--- src/rtl/mips_control_unit.sv ---
// Main control FSM of the multi-cycle MIPS core: sequences fetch/decode/execute/memory/writeback
// and drives every datapath select, write enable and ALU control code as a Moore function of state.
module mips_control_unit #(
    parameter int OPCODE_WIDTH   = 6,
    parameter int FUNCT_WIDTH    = 6,
    parameter int ALU_CTRL_WIDTH = 3,
    parameter int STATE_WIDTH    = 4
) (
    input  logic                      clk,
    input  logic                      rst_n,
    input  logic [OPCODE_WIDTH-1:0]   opcode,
    input  logic [FUNCT_WIDTH-1:0]    funct,
    input  logic                      zero,
    output logic                      en_pc,
    output logic [1:0]                pc_src,
    output logic                      i_or_d,
    output logic                      mem_write,
    output logic                      ir_write,
    output logic                      reg_dst,
    output logic                      mem_to_reg,
    output logic                      reg_write,
    output logic                      alu_src_a,
    output logic [1:0]                alu_src_b,
    output logic [ALU_CTRL_WIDTH-1:0] alu_ctrl,
    output logic                      instr_done,
    output logic                      illegal_op,
    output logic [STATE_WIDTH-1:0]    state
);

    localparam logic [OPCODE_WIDTH-1:0] OP_RTYPE = OPCODE_WIDTH'(6'b000000);
    localparam logic [OPCODE_WIDTH-1:0] OP_LW    = OPCODE_WIDTH'(6'b100011);
    localparam logic [OPCODE_WIDTH-1:0] OP_SW    = OPCODE_WIDTH'(6'b101011);
    localparam logic [OPCODE_WIDTH-1:0] OP_BEQ   = OPCODE_WIDTH'(6'b000100);
    localparam logic [OPCODE_WIDTH-1:0] OP_ADDI  = OPCODE_WIDTH'(6'b001000);
    localparam logic [OPCODE_WIDTH-1:0] OP_J     = OPCODE_WIDTH'(6'b000010);

    localparam logic [FUNCT_WIDTH-1:0] FN_ADD = FUNCT_WIDTH'(6'b100000);
    localparam logic [FUNCT_WIDTH-1:0] FN_SUB = FUNCT_WIDTH'(6'b100010);
    localparam logic [FUNCT_WIDTH-1:0] FN_AND = FUNCT_WIDTH'(6'b100100);
    localparam logic [FUNCT_WIDTH-1:0] FN_OR  = FUNCT_WIDTH'(6'b100101);
    localparam logic [FUNCT_WIDTH-1:0] FN_SLT = FUNCT_WIDTH'(6'b101010);

    localparam logic [ALU_CTRL_WIDTH-1:0] ALU_AND = ALU_CTRL_WIDTH'(3'b000);
    localparam logic [ALU_CTRL_WIDTH-1:0] ALU_OR  = ALU_CTRL_WIDTH'(3'b001);
    localparam logic [ALU_CTRL_WIDTH-1:0] ALU_ADD = ALU_CTRL_WIDTH'(3'b010);
    localparam logic [ALU_CTRL_WIDTH-1:0] ALU_SUB = ALU_CTRL_WIDTH'(3'b110);
    localparam logic [ALU_CTRL_WIDTH-1:0] ALU_SLT = ALU_CTRL_WIDTH'(3'b111);

    typedef enum logic [3:0] {
        S_FETCH   = 4'd0,
        S_DECODE  = 4'd1,
        S_MEMADR  = 4'd2,
        S_MEMRD   = 4'd3,
        S_MEMWB   = 4'd4,
        S_MEMWR   = 4'd5,
        S_EXECUTE = 4'd6,
        S_ALUWB   = 4'd7,
        S_BRANCH  = 4'd8,
        S_ADDIEX  = 4'd9,
        S_ADDIWB  = 4'd10,
        S_JUMP    = 4'd11
    } state_t;

    state_t                    cur, nxt;
    logic                      funct_ok, op_legal;
    logic [ALU_CTRL_WIDTH-1:0] funct_alu;
    logic                      pc_write, branch;

    always_comb begin
        funct_ok  = 1'b1;
        funct_alu = ALU_ADD;
        case (funct)
            FN_ADD:  funct_alu = ALU_ADD;
            FN_SUB:  funct_alu = ALU_SUB;
            FN_AND:  funct_alu = ALU_AND;
            FN_OR:   funct_alu = ALU_OR;
            FN_SLT:  funct_alu = ALU_SLT;
            default: funct_ok  = 1'b0;
        endcase
    end

    always_comb begin
        op_legal = 1'b1;
        case (opcode)
            OP_LW, OP_SW, OP_BEQ, OP_ADDI, OP_J: op_legal = 1'b1;
            OP_RTYPE: op_legal = funct_ok;
            default:  op_legal = 1'b0;
        endcase
    end

    always_comb begin
        nxt = S_FETCH;
        case (cur)
            S_FETCH:  nxt = S_DECODE;
            S_DECODE: begin
                if (!op_legal)                            nxt = S_FETCH;
                else if (opcode == OP_LW || opcode == OP_SW) nxt = S_MEMADR;
                else if (opcode == OP_RTYPE)              nxt = S_EXECUTE;
                else if (opcode == OP_BEQ)                nxt = S_BRANCH;
                else if (opcode == OP_ADDI)               nxt = S_ADDIEX;
                else                                      nxt = S_JUMP;
            end
            S_MEMADR:  nxt = (opcode == OP_LW) ? S_MEMRD : S_MEMWR;
            S_MEMRD:   nxt = S_MEMWB;
            S_EXECUTE: nxt = S_ALUWB;
            S_ADDIEX:  nxt = S_ADDIWB;
            default:   nxt = S_FETCH;
        endcase
    end

    // Illegal instructions are dropped in DECODE; the flag stays up until reset.
    always_ff @(posedge clk or negedge rst_n) begin
        if (!rst_n) begin
            cur        <= S_FETCH;
            illegal_op <= 1'b0;
        end else begin
            cur <= nxt;
            if (cur == S_DECODE && !op_legal)
                illegal_op <= 1'b1;
        end
    end

    // Outputs are gated by rst_n so write enables fall the instant reset asserts.
    always_comb begin
        pc_write   = 1'b0;
        branch     = 1'b0;
        pc_src     = 2'b00;
        i_or_d     = 1'b0;
        mem_write  = 1'b0;
        ir_write   = 1'b0;
        reg_dst    = 1'b0;
        mem_to_reg = 1'b0;
        reg_write  = 1'b0;
        alu_src_a  = 1'b0;
        alu_src_b  = 2'b00;
        alu_ctrl   = '0;
        instr_done = 1'b0;
        if (rst_n) begin
            case (cur)
                S_FETCH: begin
                    ir_write  = 1'b1;
                    alu_src_b = 2'b01;
                    alu_ctrl  = ALU_ADD;
                    pc_write  = 1'b1;
                end
                S_DECODE: begin
                    alu_src_b = 2'b11;
                    alu_ctrl  = ALU_ADD;
                end
                S_MEMADR: begin
                    alu_src_a = 1'b1;
                    alu_src_b = 2'b10;
                    alu_ctrl  = ALU_ADD;
                end
                S_MEMRD: i_or_d = 1'b1;
                S_MEMWB: begin
                    mem_to_reg = 1'b1;
                    reg_write  = 1'b1;
                    instr_done = 1'b1;
                end
                S_MEMWR: begin
                    i_or_d     = 1'b1;
                    mem_write  = 1'b1;
                    instr_done = 1'b1;
                end
                S_EXECUTE: begin
                    alu_src_a = 1'b1;
                    alu_ctrl  = funct_alu;
                end
                S_ALUWB: begin
                    reg_dst    = 1'b1;
                    reg_write  = 1'b1;
                    instr_done = 1'b1;
                end
                S_BRANCH: begin
                    alu_src_a  = 1'b1;
                    alu_ctrl   = ALU_SUB;
                    pc_src     = 2'b01;
                    branch     = 1'b1;
                    instr_done = 1'b1;
                end
                S_ADDIEX: begin
                    alu_src_a = 1'b1;
                    alu_src_b = 2'b10;
                    alu_ctrl  = ALU_ADD;
                end
                S_ADDIWB: begin
                    reg_write  = 1'b1;
                    instr_done = 1'b1;
                end
                S_JUMP: begin
                    pc_src     = 2'b10;
                    pc_write   = 1'b1;
                    instr_done = 1'b1;
                end
                default: ;
            endcase
        end
    end

    assign en_pc = pc_write | (branch & zero);
    assign state = STATE_WIDTH'(cur);

endmodule

--- config.mk ---
export PLATFORM = asap7
export DESIGN_NAME = mips_control_unit
export DESIGN_NICKNAME = d
export VERILOG_FILES = /design/src/rtl/mips_control_unit.sv
export SDC_FILE = /design/constraint.sdc
export NUM_CORES = 1
export LEC_CHECK = 0
export BUFFER_PORTS_ARGS = -buffer_cell BUFx2_ASAP7_75t_R
export CAP_MARGIN = 20
export CORE_UTILIZATION = 41
export CORNER = WC
export DETAILED_ROUTE_END_ITERATION = 12
export PLACE_DENSITY = 0.74
export SYNTH_ARGS = -nofsm -noshare
export SYNTH_HDL_FRONTEND = slang
export SYNTH_SLANG_ARGS = --single-unit
--- constraint.sdc ---
# times in ps, capacitances in fF
create_clock -name clk -period 279 [get_ports clk]
set_clock_uncertainty 5 [all_clocks]
set_input_delay 0 -clock clk [delete_from_list [all_inputs] [get_ports clk]]
set_output_delay 0 -clock clk [all_outputs]
set_load 2 [all_outputs]
; After elaboration in Yosys (flattened, before gate mapping)
; Cells that the tools add are included.
[classes]
n_bitwise = 2
n_eq_ne = 21
mux = 36
reduce_logical = 14
[op_table]
columns = operator, n
row1 = equality test 6 bit (second input constant), 7
row2 = one-hot mux 4 bit (6 select lines), 1
row3 = two-way mux 1 bit, 21
row4 = equality test 4 x 3 -> 1 bit (second input constant), 4
row5 = equality test 4 bit (second input constant), 4
row6 = two-way mux 4 bit, 3
row7 = one-hot mux 3 bit (4 select lines), 1
row8 = OR reduction 5 bit, 2
row9 = one-hot mux 3 bit (3 select lines), 1
row10 = equality test 4 x 2 -> 1 bit (second input constant), 2
row11 = two-way mux 2 bit, 4
row12 = OR reduction 4 bit, 2
row13 = equality test 6 x 2 -> 1 bit (second input constant), 1
row14 = equality test 6 x 3 -> 1 bit (second input constant), 1
row15 = equality test 6 x 4 -> 1 bit (second input constant), 1
row16 = logical NOT 6 bit, 1
row17 = two-way mux 3 bit, 2
row18 = one-hot mux 2 bit (3 select lines), 1
row19 = OR reduction 2 bit, 3
row20 = OR reduction 6 bit, 1
row21 = equality test 4 x 1 -> 1 bit (second input constant), 1
row22 = logical NOT 4 bit, 1
row23 = one-hot mux 2 bit (2 select lines), 1
row24 = OR reduction 3 bit, 1
row25 = 6 further kinds, 6
[totals]
reg_bits = 5
inputBits = 15
output_inout_bits = 21

; Logic depth before layout (Yosys ltp)
; Gate-level depths: netlist of run 1.
[depth]
depth_word = 7
ltp_mapped = 6

; Least setup slack after synthesis of run 1
; Ideal clock, no wire load.
[synth_timing]
kind = register to register
start = reg cur[0] (netlist: state[0])
end = reg cur[1] (netlist: state[1])
arrival_ps = 288.3
required_time_ps = 239.9
setup_ps = 34.1
stages_incl_launch_ff = 6
synth_period_minus_slack_ps = 327.4
setup_slack_ps = -48.4
path_cell_list = DFFASRHQNx1 INVx2 AND4x1 OA21x2 AO222x2 AO21x2
[synth_between]
elab_chain_cells = 2
elab_cells_between_ends = 7
[synth_lines]
columns = item, line
row1 = from (decl), 64  ; state_t cur, nxt;
row2 = from (signal assigned), 117  ; cur <= nxt;
row3 = "equality test 4 bit, or another cell as far along", 93  ; case (cur)
row4 = one-hot mux 4 bit (6 select lines) *, 93
row5 = via nxt[1], 64
; Mark *: on every way through the listed nets, which the timed path passes. The rest lies on a longest branch.
; A chain may end at the register's enable or synchronous reset.

; Final worst setup path of run 1
[layout_timing]
start = reg cur[1] (netlist: state[1])
end = reg cur[1] (netlist: state[1])
; Same word-level chain as after synthesis.

==> impl_metrics.yaml, run 1 <==
status:
  outcome: "complete, but fails checks"
  violations: "negative setup slack"
routing:
  postRouteWirelength_um: 272
  via_count: 1168
  top_layer: "M5"
  wl_m4_um: 28
  drt_iter0_drc: 35
  post-route-drc-count: 0
  dr_wl_m3_um: 139
  final_antenna_net_count: 0
  first_pass_iters: 2
  drt-m2-wl_um: 97
  post_drt_wl_per_cell_um: 1.32
  via_per_inst: 5.67
floorplanning:
  start_util_pct: 42.8
  die_x_um: 7.02
  num_rows: 18
  fp.coreArea_um2: 24.1
  die-height_um: 7.02
  die_area_um2: 49.2
  num_io_pins: 36
logic_synthesis:
  synth_top_area_cell: "DFFASRHQNx1"
  synthArstFlopShare_pct: 100
  yosysMostFrequentCell: "AND2x2"
  yosysSeqAreaShare_pct: 18.4
  avgSynthCellArea_um2: 0.108
  synthTopCellsByArea: "DFFASRHQNx1 18%, AND2x2 11%, AND3x1 6.8%"
  ys.warnings.count: 1
  synth_top_area_share_pct: 18.4
  synthCells: 96
  synth.distinct_cells: 27
  ys_ff_latch: 5
  synth-main-ff-cell: "DFFASRHQNx1"
  yosys-top-cells-count: "13 x AND2x2, 9 x INVx1, 8 x AND3x1"
  syn_area_um2: 10.3
clock_tree:
  clk_latency_ps: 52
  h-tree-depth: 1
  clockBufferDepth: 2
  cts_tree: "built"
  clkTransAtPathRegs_ps: 19
  root_buffer: "BUFx2"
  cts_sinks: 5
  cts_buffers: 3
setup_path:
  reg2reg_depth: 5
  rrSetupSlack_ps: -86
  r2r-end: "state[1]"
  cp_max_fo: 7
  end_kind: "register"
  cp.required_ps: 298
  crit_start: "state[1]"
  reg2reg_from: "state[1]"
  endpoint: "state[1]"
  start_kind: "register"
  cp.arrival_ps: 384
  worstSetupPathType: "register to register"
sta:
  worst_pin_slew_ps: 100
  grt_setup_unrepaired: "yes"
  layout_setup_ws_ps: -86.0
  drv_slew: 0
  setup_viol: 23
  finalHoldViolations: 0
  finalCriticalPeriod_ps: 365
  tns_ps: -1291
  finalCritPeriodShare_pct: 131
  slew-limit-headroom_pct: 68.7
  fmax_mhz: 2740
power_and_ir_drop:
  comb_power_share_pct: 78.2
  p_seq_share_pct: 11.7
  vdd_drop_max_mv: 4.78
  p_leak_uw: 0.313
  internal_power_uw: 111
  powerDensity_mw_per_mm2: 9580
  switchingPower_uw: 65.9
  p_clk_share_pct: 10.1
  p_sw_share_pct: 37.2
  p_total_uw: 177
finish:
  antenna_cells: 0
  num-nets-final: 186
  drive_above_1_share_pct: 67.1
  synthToLayoutAreaGrowth_pct: 78.9
place:
  port_buffers: 35
  globalplace.congestion: 0.503
  dp_hpwl_um: 219
job:
  drv_cap: 0
global_route:
  grt_pass1_wl_um: 445
  grt_max_degree: 13
  overflow: 0
  grt_pass1_vias: 1118
  grt_use_total_pct: 6.72
worst_hold_path:
  holdCritPathClass: "input pin to asynchronous set/reset pin"
how the worst min path moves through the flow:
| stage | startpoint | to | slack (ps) | cells past startpoint |
|---|---|---|---|---|
| after floorplan | rst_n | illegal_op | -33 | 0 |
| after global routing | rst_n | state[0] | 17 | 3 |
| after CTS | rst_n | state[0] | 12 | 3 |
| after global placement | rst_n | state[2] | 6 | 1 |
| after detailed placement | rst_n | state[2] | 6 | 1 |
| final | rst_n | state[0] | 11 | 3 |
kinds of logic after synthesis:
family	Yosys count	share of synthesized area, %
DFF	5	18.4
and+or+nand+nor	43	39.7
xor gates and xnor gates	3	4.66
AOI/OAI and AO/OA	24	25.4
buffers and inverters	20	11.4
other	1	0.424
metrics by stage:
| step | area, um2 | hold WS [ps] | cells | setup WS (ps) | utilization, % |
|---|---|---|---|---|---|
| 2_1_floorplan | 10.7 | -33.2 | 100 | -46.6 | - |
| 3_3_place_gp | 15.6 | 6.46 | 188 | -33.4 | 64.7 |
| 3_5_place_dp | 15.6 | 6.21 | 188 | -39.7 | 64.7 |
| 4_1_cts | 17.6 | 11.9 | 202 | -79.1 | 73.1 |
| 5_1_grt | 18.5 | 17.3 | 206 | -96.1 | 76.5 |
| 6_report | 18.5 | 11.1 | 206 | -86.0 | 76.5 |
final cells by class:
class,instances,area [um2]
inverters,12,0.642
tie cells,5,0.219
flip-flops and latches,5,1.90
repair buffers,74,6.91
well taps,36,1.05
fillers,132,5.67
multi-input cells,70,7.46
clock buffers,4,0.292
repair_timing:
| item | in CTS | in global routing |
|---|---|---|
| hold buffers | 2 | 0 |
| endpoints found under the hold margin | 5 | 0 |
| setup buffers | 8 | 5 |
| endpoints found under the setup margin | 23 | 25 |
| gates resized for setup | 35 | 17 |
| pin swaps | 13 | 9 |
cells in the final DEF, fill, tap and decap left out, drive strengths merged:
cell type	count
XNOR2	2
AO21	7
AO32	3
NAND2	4
OR2	1
NOR2	1
AND4	6
XOR2	1
TIEHI	5
AO222	1
AO22	2
OA211	4
DFFASRHQN	5
OR5	1
NOR3	2
AND2	13
INV	12
OA21	5
AND3	8
OR4	3
AND5	1
BUF	78
OAI21	2
OR3	3
power groups by stage:
stage / Clock, uW / Combinational (uW) / Sequential [uW]
finish: 18.0 / 138 / 20.6
CTS: 17.8 / 122 / 20.4
detailed placement: 0 / 96.9 / 20.9
floorplan: 0 / 68.8 / 20.2
global route: 18.7 / 143 / 20.9
global placement: 0 / 95.6 / 20.8
critical path, cell delays in order, from the launching register on:
cell	delay (ps)
DFFASRHQNx1	122
BUFx2	48
AND4x1	60
OA21x2	41
AO222x2	35
AO21x2	24
flip-flops by register name (all words and copies together), names as in the netlist:
signal / flops
illegal_op: 1
state: 4
per-layer routing:
metal | vias to the layer above | track usage, %
M1 | 485 | -
M2 | 589 | 13.4
M3 | 82 | 14.8
M4 | 12 | 2.19
M5 | 0 | 2.07
M6 | 0 | 0
M7 | - | 0
Power figures use the tool's default switching activity.
==> run 2, diff against run 1 <==
--- a/config.mk
+++ b/config.mk
@@ -7,10 +7,12 @@
 export LEC_CHECK = 0
 export BUFFER_PORTS_ARGS = -buffer_cell BUFx2_ASAP7_75t_R
 export CAP_MARGIN = 20
-export CORE_UTILIZATION = 41
+export CELL_PAD_IN_SITES_DETAIL_PLACEMENT = 0
+export CELL_PAD_IN_SITES_GLOBAL_PLACEMENT = 1
+export CORE_UTILIZATION = 31
 export CORNER = WC
 export DETAILED_ROUTE_END_ITERATION = 12
-export PLACE_DENSITY = 0.74
+export PLACE_DENSITY_LB_ADDON = 0.1
 export SYNTH_ARGS = -nofsm -noshare
 export SYNTH_HDL_FRONTEND = slang
 export SYNTH_SLANG_ARGS = --single-unit
==> run 2 against run 1 <==
  * The run still ends with negative setup slack unresolved
  * Clock power about the same
  * Total power decreased by 1.3%
  * Global-route usage decreased by 0.82 points
==> impl_metrics.yaml, run 2 (synthesized netlist as in run 1, its figures left out) <==
clock_tree:
  h-tree-depth: 1
  cts_sinks: 5
  clkTransAtPathRegs_ps: 19
  root_buffer: "BUFx2"
  cts_buffers: 3
  clockBufferDepth: 2
  cts_tree: "built"
  clk_latency_ps: 51
sta:
  layout_setup_ws_ps: -75.4
  finalCriticalPeriod_ps: 354
  setup_viol: 22
  grt_setup_unrepaired: "yes"
  worst_pin_slew_ps: 65.4
  finalHoldViolations: 0
  fmax_mhz: 2820
  drv_slew: 0
  finalCritPeriodShare_pct: 127
  slew-limit-headroom_pct: 79.6
power_and_ir_drop:
  p_leak_uw: 0.332
  switchingPower_uw: 63.9
  p_sw_share_pct: 36.6
  powerDensity_mw_per_mm2: 9150
  internal_power_uw: 111
  p_seq_share_pct: 11.7
  comb_power_share_pct: 78.1
  vdd_drop_max_mv: 5.67
  p_clk_share_pct: 10.2
  p_total_uw: 175
setup_path:
  r2r-end: "state[1]"
  reg2reg_depth: 5
  rrSetupSlack_ps: -53
  critical-path-slowest-cell: "DFFASRHQNx1"
  cp.required_ps: 274
  start_kind: "register"
  crit_family: "flip-flops"
  critPathMaxStageDelay_ps: 110
  cp.arrival_ps: 349
  worst-path-buf-inv: 2
  path_cells: "BUFx6f -> OA211x2 -> AO21x1 -> AND3x1 -> BUFx3"
  end_kind: "output port"
  cp_max_fo: 7
  worstSetupPathType: "register to output port"
  reg2reg_from: "state[1]"
floorplanning:
  die_x_um: 7.77
  fp.coreArea_um2: 32.5
  num_io_pins: 36
  die-height_um: 7.77
  start_util_pct: 31.8
  die_area_um2: 60.4
  num_rows: 21
status:
  violations: "negative setup slack"
  outcome: "complete, but fails checks"
finish:
  regArea_um2: 1.90
  final_util_pct: 58.8
  final_common_cell: "BUFx2"
  antenna_cells: 0
  num-nets-final: 187
  final_area_um2: 19.1
  final_cell_mix: "47 x BUFx2, 23 x BUFx6f, 9 x BUFx3"
  multi_input_area_um2: 7.55
  synthToLayoutAreaGrowth_pct: 84.9
  largest_reg_flops: 4
  fillers: 212
  drive_above_1_share_pct: 67.3
routing:
  via_per_inst: 5.37
  post-route-drc-count: 0
  postRouteWirelength_um: 279
  via_count: 1144
  post_drt_wl_per_cell_um: 1.31
  wl_m4_um: 26
  drt-m2-wl_um: 99
  final_antenna_net_count: 0
  drt_iter0_drc: 36
  dr_wl_m3_um: 140
  top_layer: "M5"
  first_pass_iters: 2
place:
  place_area_um2: 15.8
  port_buffers: 35
  post-place-ws_ps: -30.2
  globalplace.congestion: 0.473
  dp_hpwl_um: 225
global_route:
  grt_pass1_wl_um: 473
  grt_max_degree: 12
  grt_pass1_vias: 1174
  grt_use_total_pct: 5.89
  overflow: 0
job:
  drv_cap: 0
worst_hold_path:
  holdCritPathClass: "input pin to asynchronous set/reset pin"
[run 2: cell count changes in the layout (fill, tap and decap cells not counted), moves of 3 or more]
cell    before  now
AND2x2      11    8
AND2x4       2    5
BUFx2       42   47
BUFx3       19    9
BUFx6f      17   23
[run 2: power groups by stage]
stage               logic [uW]  clock network (uW)  registers (uW)
detailed placement         100                   0            20.1
CTS                        126                17.6            20.5
global route               142                18.5            20.7
floorplan                 68.8                   0            20.2
finish                     136                17.8            20.5
global placement           100                   0            20.0
[run 2: through the flow]
step,setup TNS (ps),hold slack [ps],instances
after floorplan,-121,-33.2,100
after global placement,-185,0.675,193
after detailed placement,-194,0.0287,193
after CTS,-935,4.63,209
after global routing,-1203,8.00,213
final,-1033,5.67,213
[run 2: worst max path at each step]
stage	start	to	slack (ps)	depth (start not counted)
finish	state[1]	en_pc	-75	5
global route	state[1]	en_pc	-83	5
CTS	state[1]	en_pc	-72	5
detailed placement	state[1]	state[1]	-30	4
global placement	state[0]	state[1]	-30	5
floorplan	state[0]	state[1]	-47	5
[run 2: cell type report]
| class | count | share of cell area (%) |
|---|---|---|
| tie cells | 5 | 1.15 |
| clock buffers | 4 | 1.53 |
| repair buffers | 75 | 38.1 |
| flip-flops and latches | 5 | 9.93 |
| inverters | 12 | 3.28 |
| multi-input cells | 70 | 39.6 |
| well taps | 42 | 6.42 |
[run 2: what timing repair did]
| item | 4_1_cts | 5_1_grt |
|---|---|---|
| pin swaps | 10 | 8 |
| hold buffers | 2 | 0 |
| gates resized for setup | 44 | 15 |
| endpoints found under the hold margin | 5 | 0 |
| endpoints found under the setup margin | 21 | 23 |
| setup buffers | 10 | 6 |
[run 2: metal layers]
layer / track usage [%] / vias up
M1: - / 487
M2: 11.7 / 575
M3: 13.4 / 65
M4: 1.68 / 17
M5: 1.60 / 0
M6: 0 / 0
M7: 0 / -
[run 2: worst register-to-register path, stage delays in order, from the launching register on]
cell,delay (ps)
DFFASRHQNx1,103
BUFx2,40
AND4x2,59
OA21x2,38
AO222x2,34
AO21x2,23
==> run 3, diff against run 2 <==
--- a/config.mk
+++ b/config.mk
@@ -9,7 +9,7 @@
 export CAP_MARGIN = 20
 export CELL_PAD_IN_SITES_DETAIL_PLACEMENT = 0
 export CELL_PAD_IN_SITES_GLOBAL_PLACEMENT = 1
-export CORE_UTILIZATION = 31
+export CORE_UTILIZATION = 34
 export CORNER = WC
 export DETAILED_ROUTE_END_ITERATION = 12
 export PLACE_DENSITY_LB_ADDON = 0.1
==> constraint.sdc (replaced) <==
# times in ps, capacitances in fF
create_clock -name clk -period 350 [get_ports clk]
set_clock_uncertainty 5 [all_clocks]
set_input_delay 0 -clock clk [delete_from_list [all_inputs] [get_ports clk]]
set_output_delay 0 -clock clk [all_outputs]
set_load 2 [all_outputs]
==> run 3 against run 2 <==
  * The run still ends with negative setup slack unresolved
  * Via count decreased by 3.3%
  * Clock-buffer cell count did not move
  * Largest power group unchanged
  * Die area fell by 6.6%
  * Highest routed layer unchanged
  * Clock power is 20% lower
  * Wire length decreased by 0.72%
  * Core utilization shrank 0.54 points
  * Worst setup slack better by 71 ps
==> impl_metrics.yaml, run 3 (synthesized netlist as in run 1, its figures left out) <==
global_route:
  grt_pass1_vias: 1100
  grt_max_degree: 13
  grt.busiest_layer: "M3"
  use_m4_pct: 2.25
  grtUsagem2_pct: 11.7
  grt_use_total_pct: 6.07
  overflow: 0
  grt_pass1_wl_um: 456
  grtUsagem3_pct: 13.5
finish:
  largest_reg_flops: 4
  antenna_cells: 0
  num-nets-final: 175
  final_common_cell: "BUFx2"
  drive_above_1_share_pct: 64.8
  final_cell_mix: "43 x BUFx2, 16 x BUFx3, 12 x AND2x2"
  synthToLayoutAreaGrowth_pct: 66.2
  final_area_um2: 17.2
setup_path:
  start_kind: "register"
  cp_max_fo: 5
  rrSetupSlack_ps: 6
  critical-path-slowest-cell: "DFFASRHQNx1"
  cp.arrival_ps: 349
  path_cells: "BUFx6f -> OA211x2 -> AO21x1 -> AND3x1 -> BUFx3"
  worst-path-buf-inv: 2
  cp.required_ps: 345
  crit_family: "flip-flops"
  critPathMaxStageDelay_ps: 109
  end_kind: "output port"
  worstSetupPathType: "register to output port"
sta:
  holdWs_ps: 14.5
  finalCriticalPeriod_ps: 354
  finalCritPeriodShare_pct: 101
  drv_slew: 0
  grt_setup_unrepaired: "yes"
  worst_pin_slew_ps: 74.7
  finalHoldViolations: 0
  slew-limit-headroom_pct: 76.7
  layout_setup_ws_ps: -4.46
  setup_viol: 4
  fmax_mhz: 2820
  tns_ps: -7.60
clock_tree:
  h-tree-depth: 1
  clk_latency_ps: 52
  cts_sinks: 5
  clockBufferDepth: 2
  cts_buffers: 3
  root_buffer: "BUFx2"
  clkTransAtPathRegs_ps: 19
  cts_tree: "built"
floorplanning:
  die_area_um2: 56.4
  die_x_um: 7.51
  die-height_um: 7.51
  fp.coreArea_um2: 29.5
  start_util_pct: 35.1
  num_io_pins: 36
  num_rows: 20
status:
  outcome: "complete, but fails checks"
  violations: "negative setup slack"
place:
  globalplace.congestion: 0.477
  port_buffers: 35
  dp_hpwl_um: 210
  post-place-ws_ps: 23.0
  place_area_um2: 14.2
power_and_ir_drop:
  p_leak_uw: 0.266
  p_total_uw: 127
  internal_power_uw: 77.2
  p_seq_share_pct: 13.3
  p_clk_share_pct: 11.2
  switchingPower_uw: 49.7
  vdd_drop_max_mv: 3.55
  powerDensity_mw_per_mm2: 7410
  comb_power_share_pct: 75.4
  p_sw_share_pct: 39.1
routing:
  post-route-drc-count: 0
  drt_iter0_drc: 20
  via_count: 1106
  post_drt_wl_per_cell_um: 1.39
  first_pass_iters: 2
  postRouteWirelength_um: 277
  final_antenna_net_count: 0
  via_per_inst: 5.56
job:
  drv_cap: 0
worst_hold_path:
  holdCritPathClass: "input pin to asynchronous set/reset pin"
[run 3: cell types whose count changed in the layout (fill, tap and decap cells not counted), moves of 2 or more]
cell	before	now
AND3x2	2	0
BUFx3	9	16
AND2x4	5	1
AND3x4	0	2
BUFx6f	23	8
AND2x2	8	12
BUFx2	47	43
[run 3: what timing repair did]
item	4_1_cts	5_1_grt
setup buffers	14	3
pin swaps	5	10
resized for setup	16	21
hold buffers	3	0
endpoints found under the hold margin	6	0
gates cloned	1	0
endpoints found under the setup margin	10	11
[run 3: worst paths after layout]
kind                            start          to  depth (start not counted)
setup / recovery             state[0]       en_pc                          5
hold / removal                  rst_n    state[0]                          3
setup reg to reg             state[3]    state[1]                          5
hold reg to reg            illegal_op  illegal_op                          1
max in group asynchronous       rst_n    state[3]                          3
min in group clk            opcode[4]  illegal_op                          4
[run 3: layout make-up]
cell class,instances,area (um2)
Inverter,12,0.612
Sequential cell,5,1.90
Fill cell,184,12.3
Tie cell,5,0.219
Timing Repair Buffer,63,5.41
Tap cell,40,1.17
Multi-Input combinational cell,70,7.57
Clock buffer,4,0.292
[run 3: per-stage QoR]
stage,std cells,utilization (%)
after floorplan,100,-
after global placement,175,48.2
after detailed placement,175,48.2
after CTS,196,55.0
after global routing,199,58.3
final,199,58.3
[run 3: power by group through the flow]
| stage | combinational [uW] | sequential, uW | clock, uW |
|---|---|---|---|
| floorplan | 53.7 | 16.0 | 0 |
| global placement | 71.7 | 16.8 | 0 |
| detailed placement | 71.0 | 16.8 | 0 |
| CTS | 89.2 | 16.9 | 14.2 |
| global route | 100 | 17.2 | 14.9 |
| finish | 95.9 | 17.0 | 14.3 |
[run 3: worst reg2reg max path: stages (launching register included)]
cell	delay [ps]
DFFASRHQNx1	114
BUFx3	50
AND3x4	39
BUFx3	27
AO222x2	61
AO21x2	40
[run 3: per-layer routing]
| metal | up-vias | wire length (um) |
|---|---|---|
| M1 | 463 | - |
| M2 | 561 | 94 |
| M3 | 62 | 147 |
| M4 | 20 | 23 |
| M5 | 0 | 11 |
| M6 | 0 | 0 |
| M7 | - | 0 |
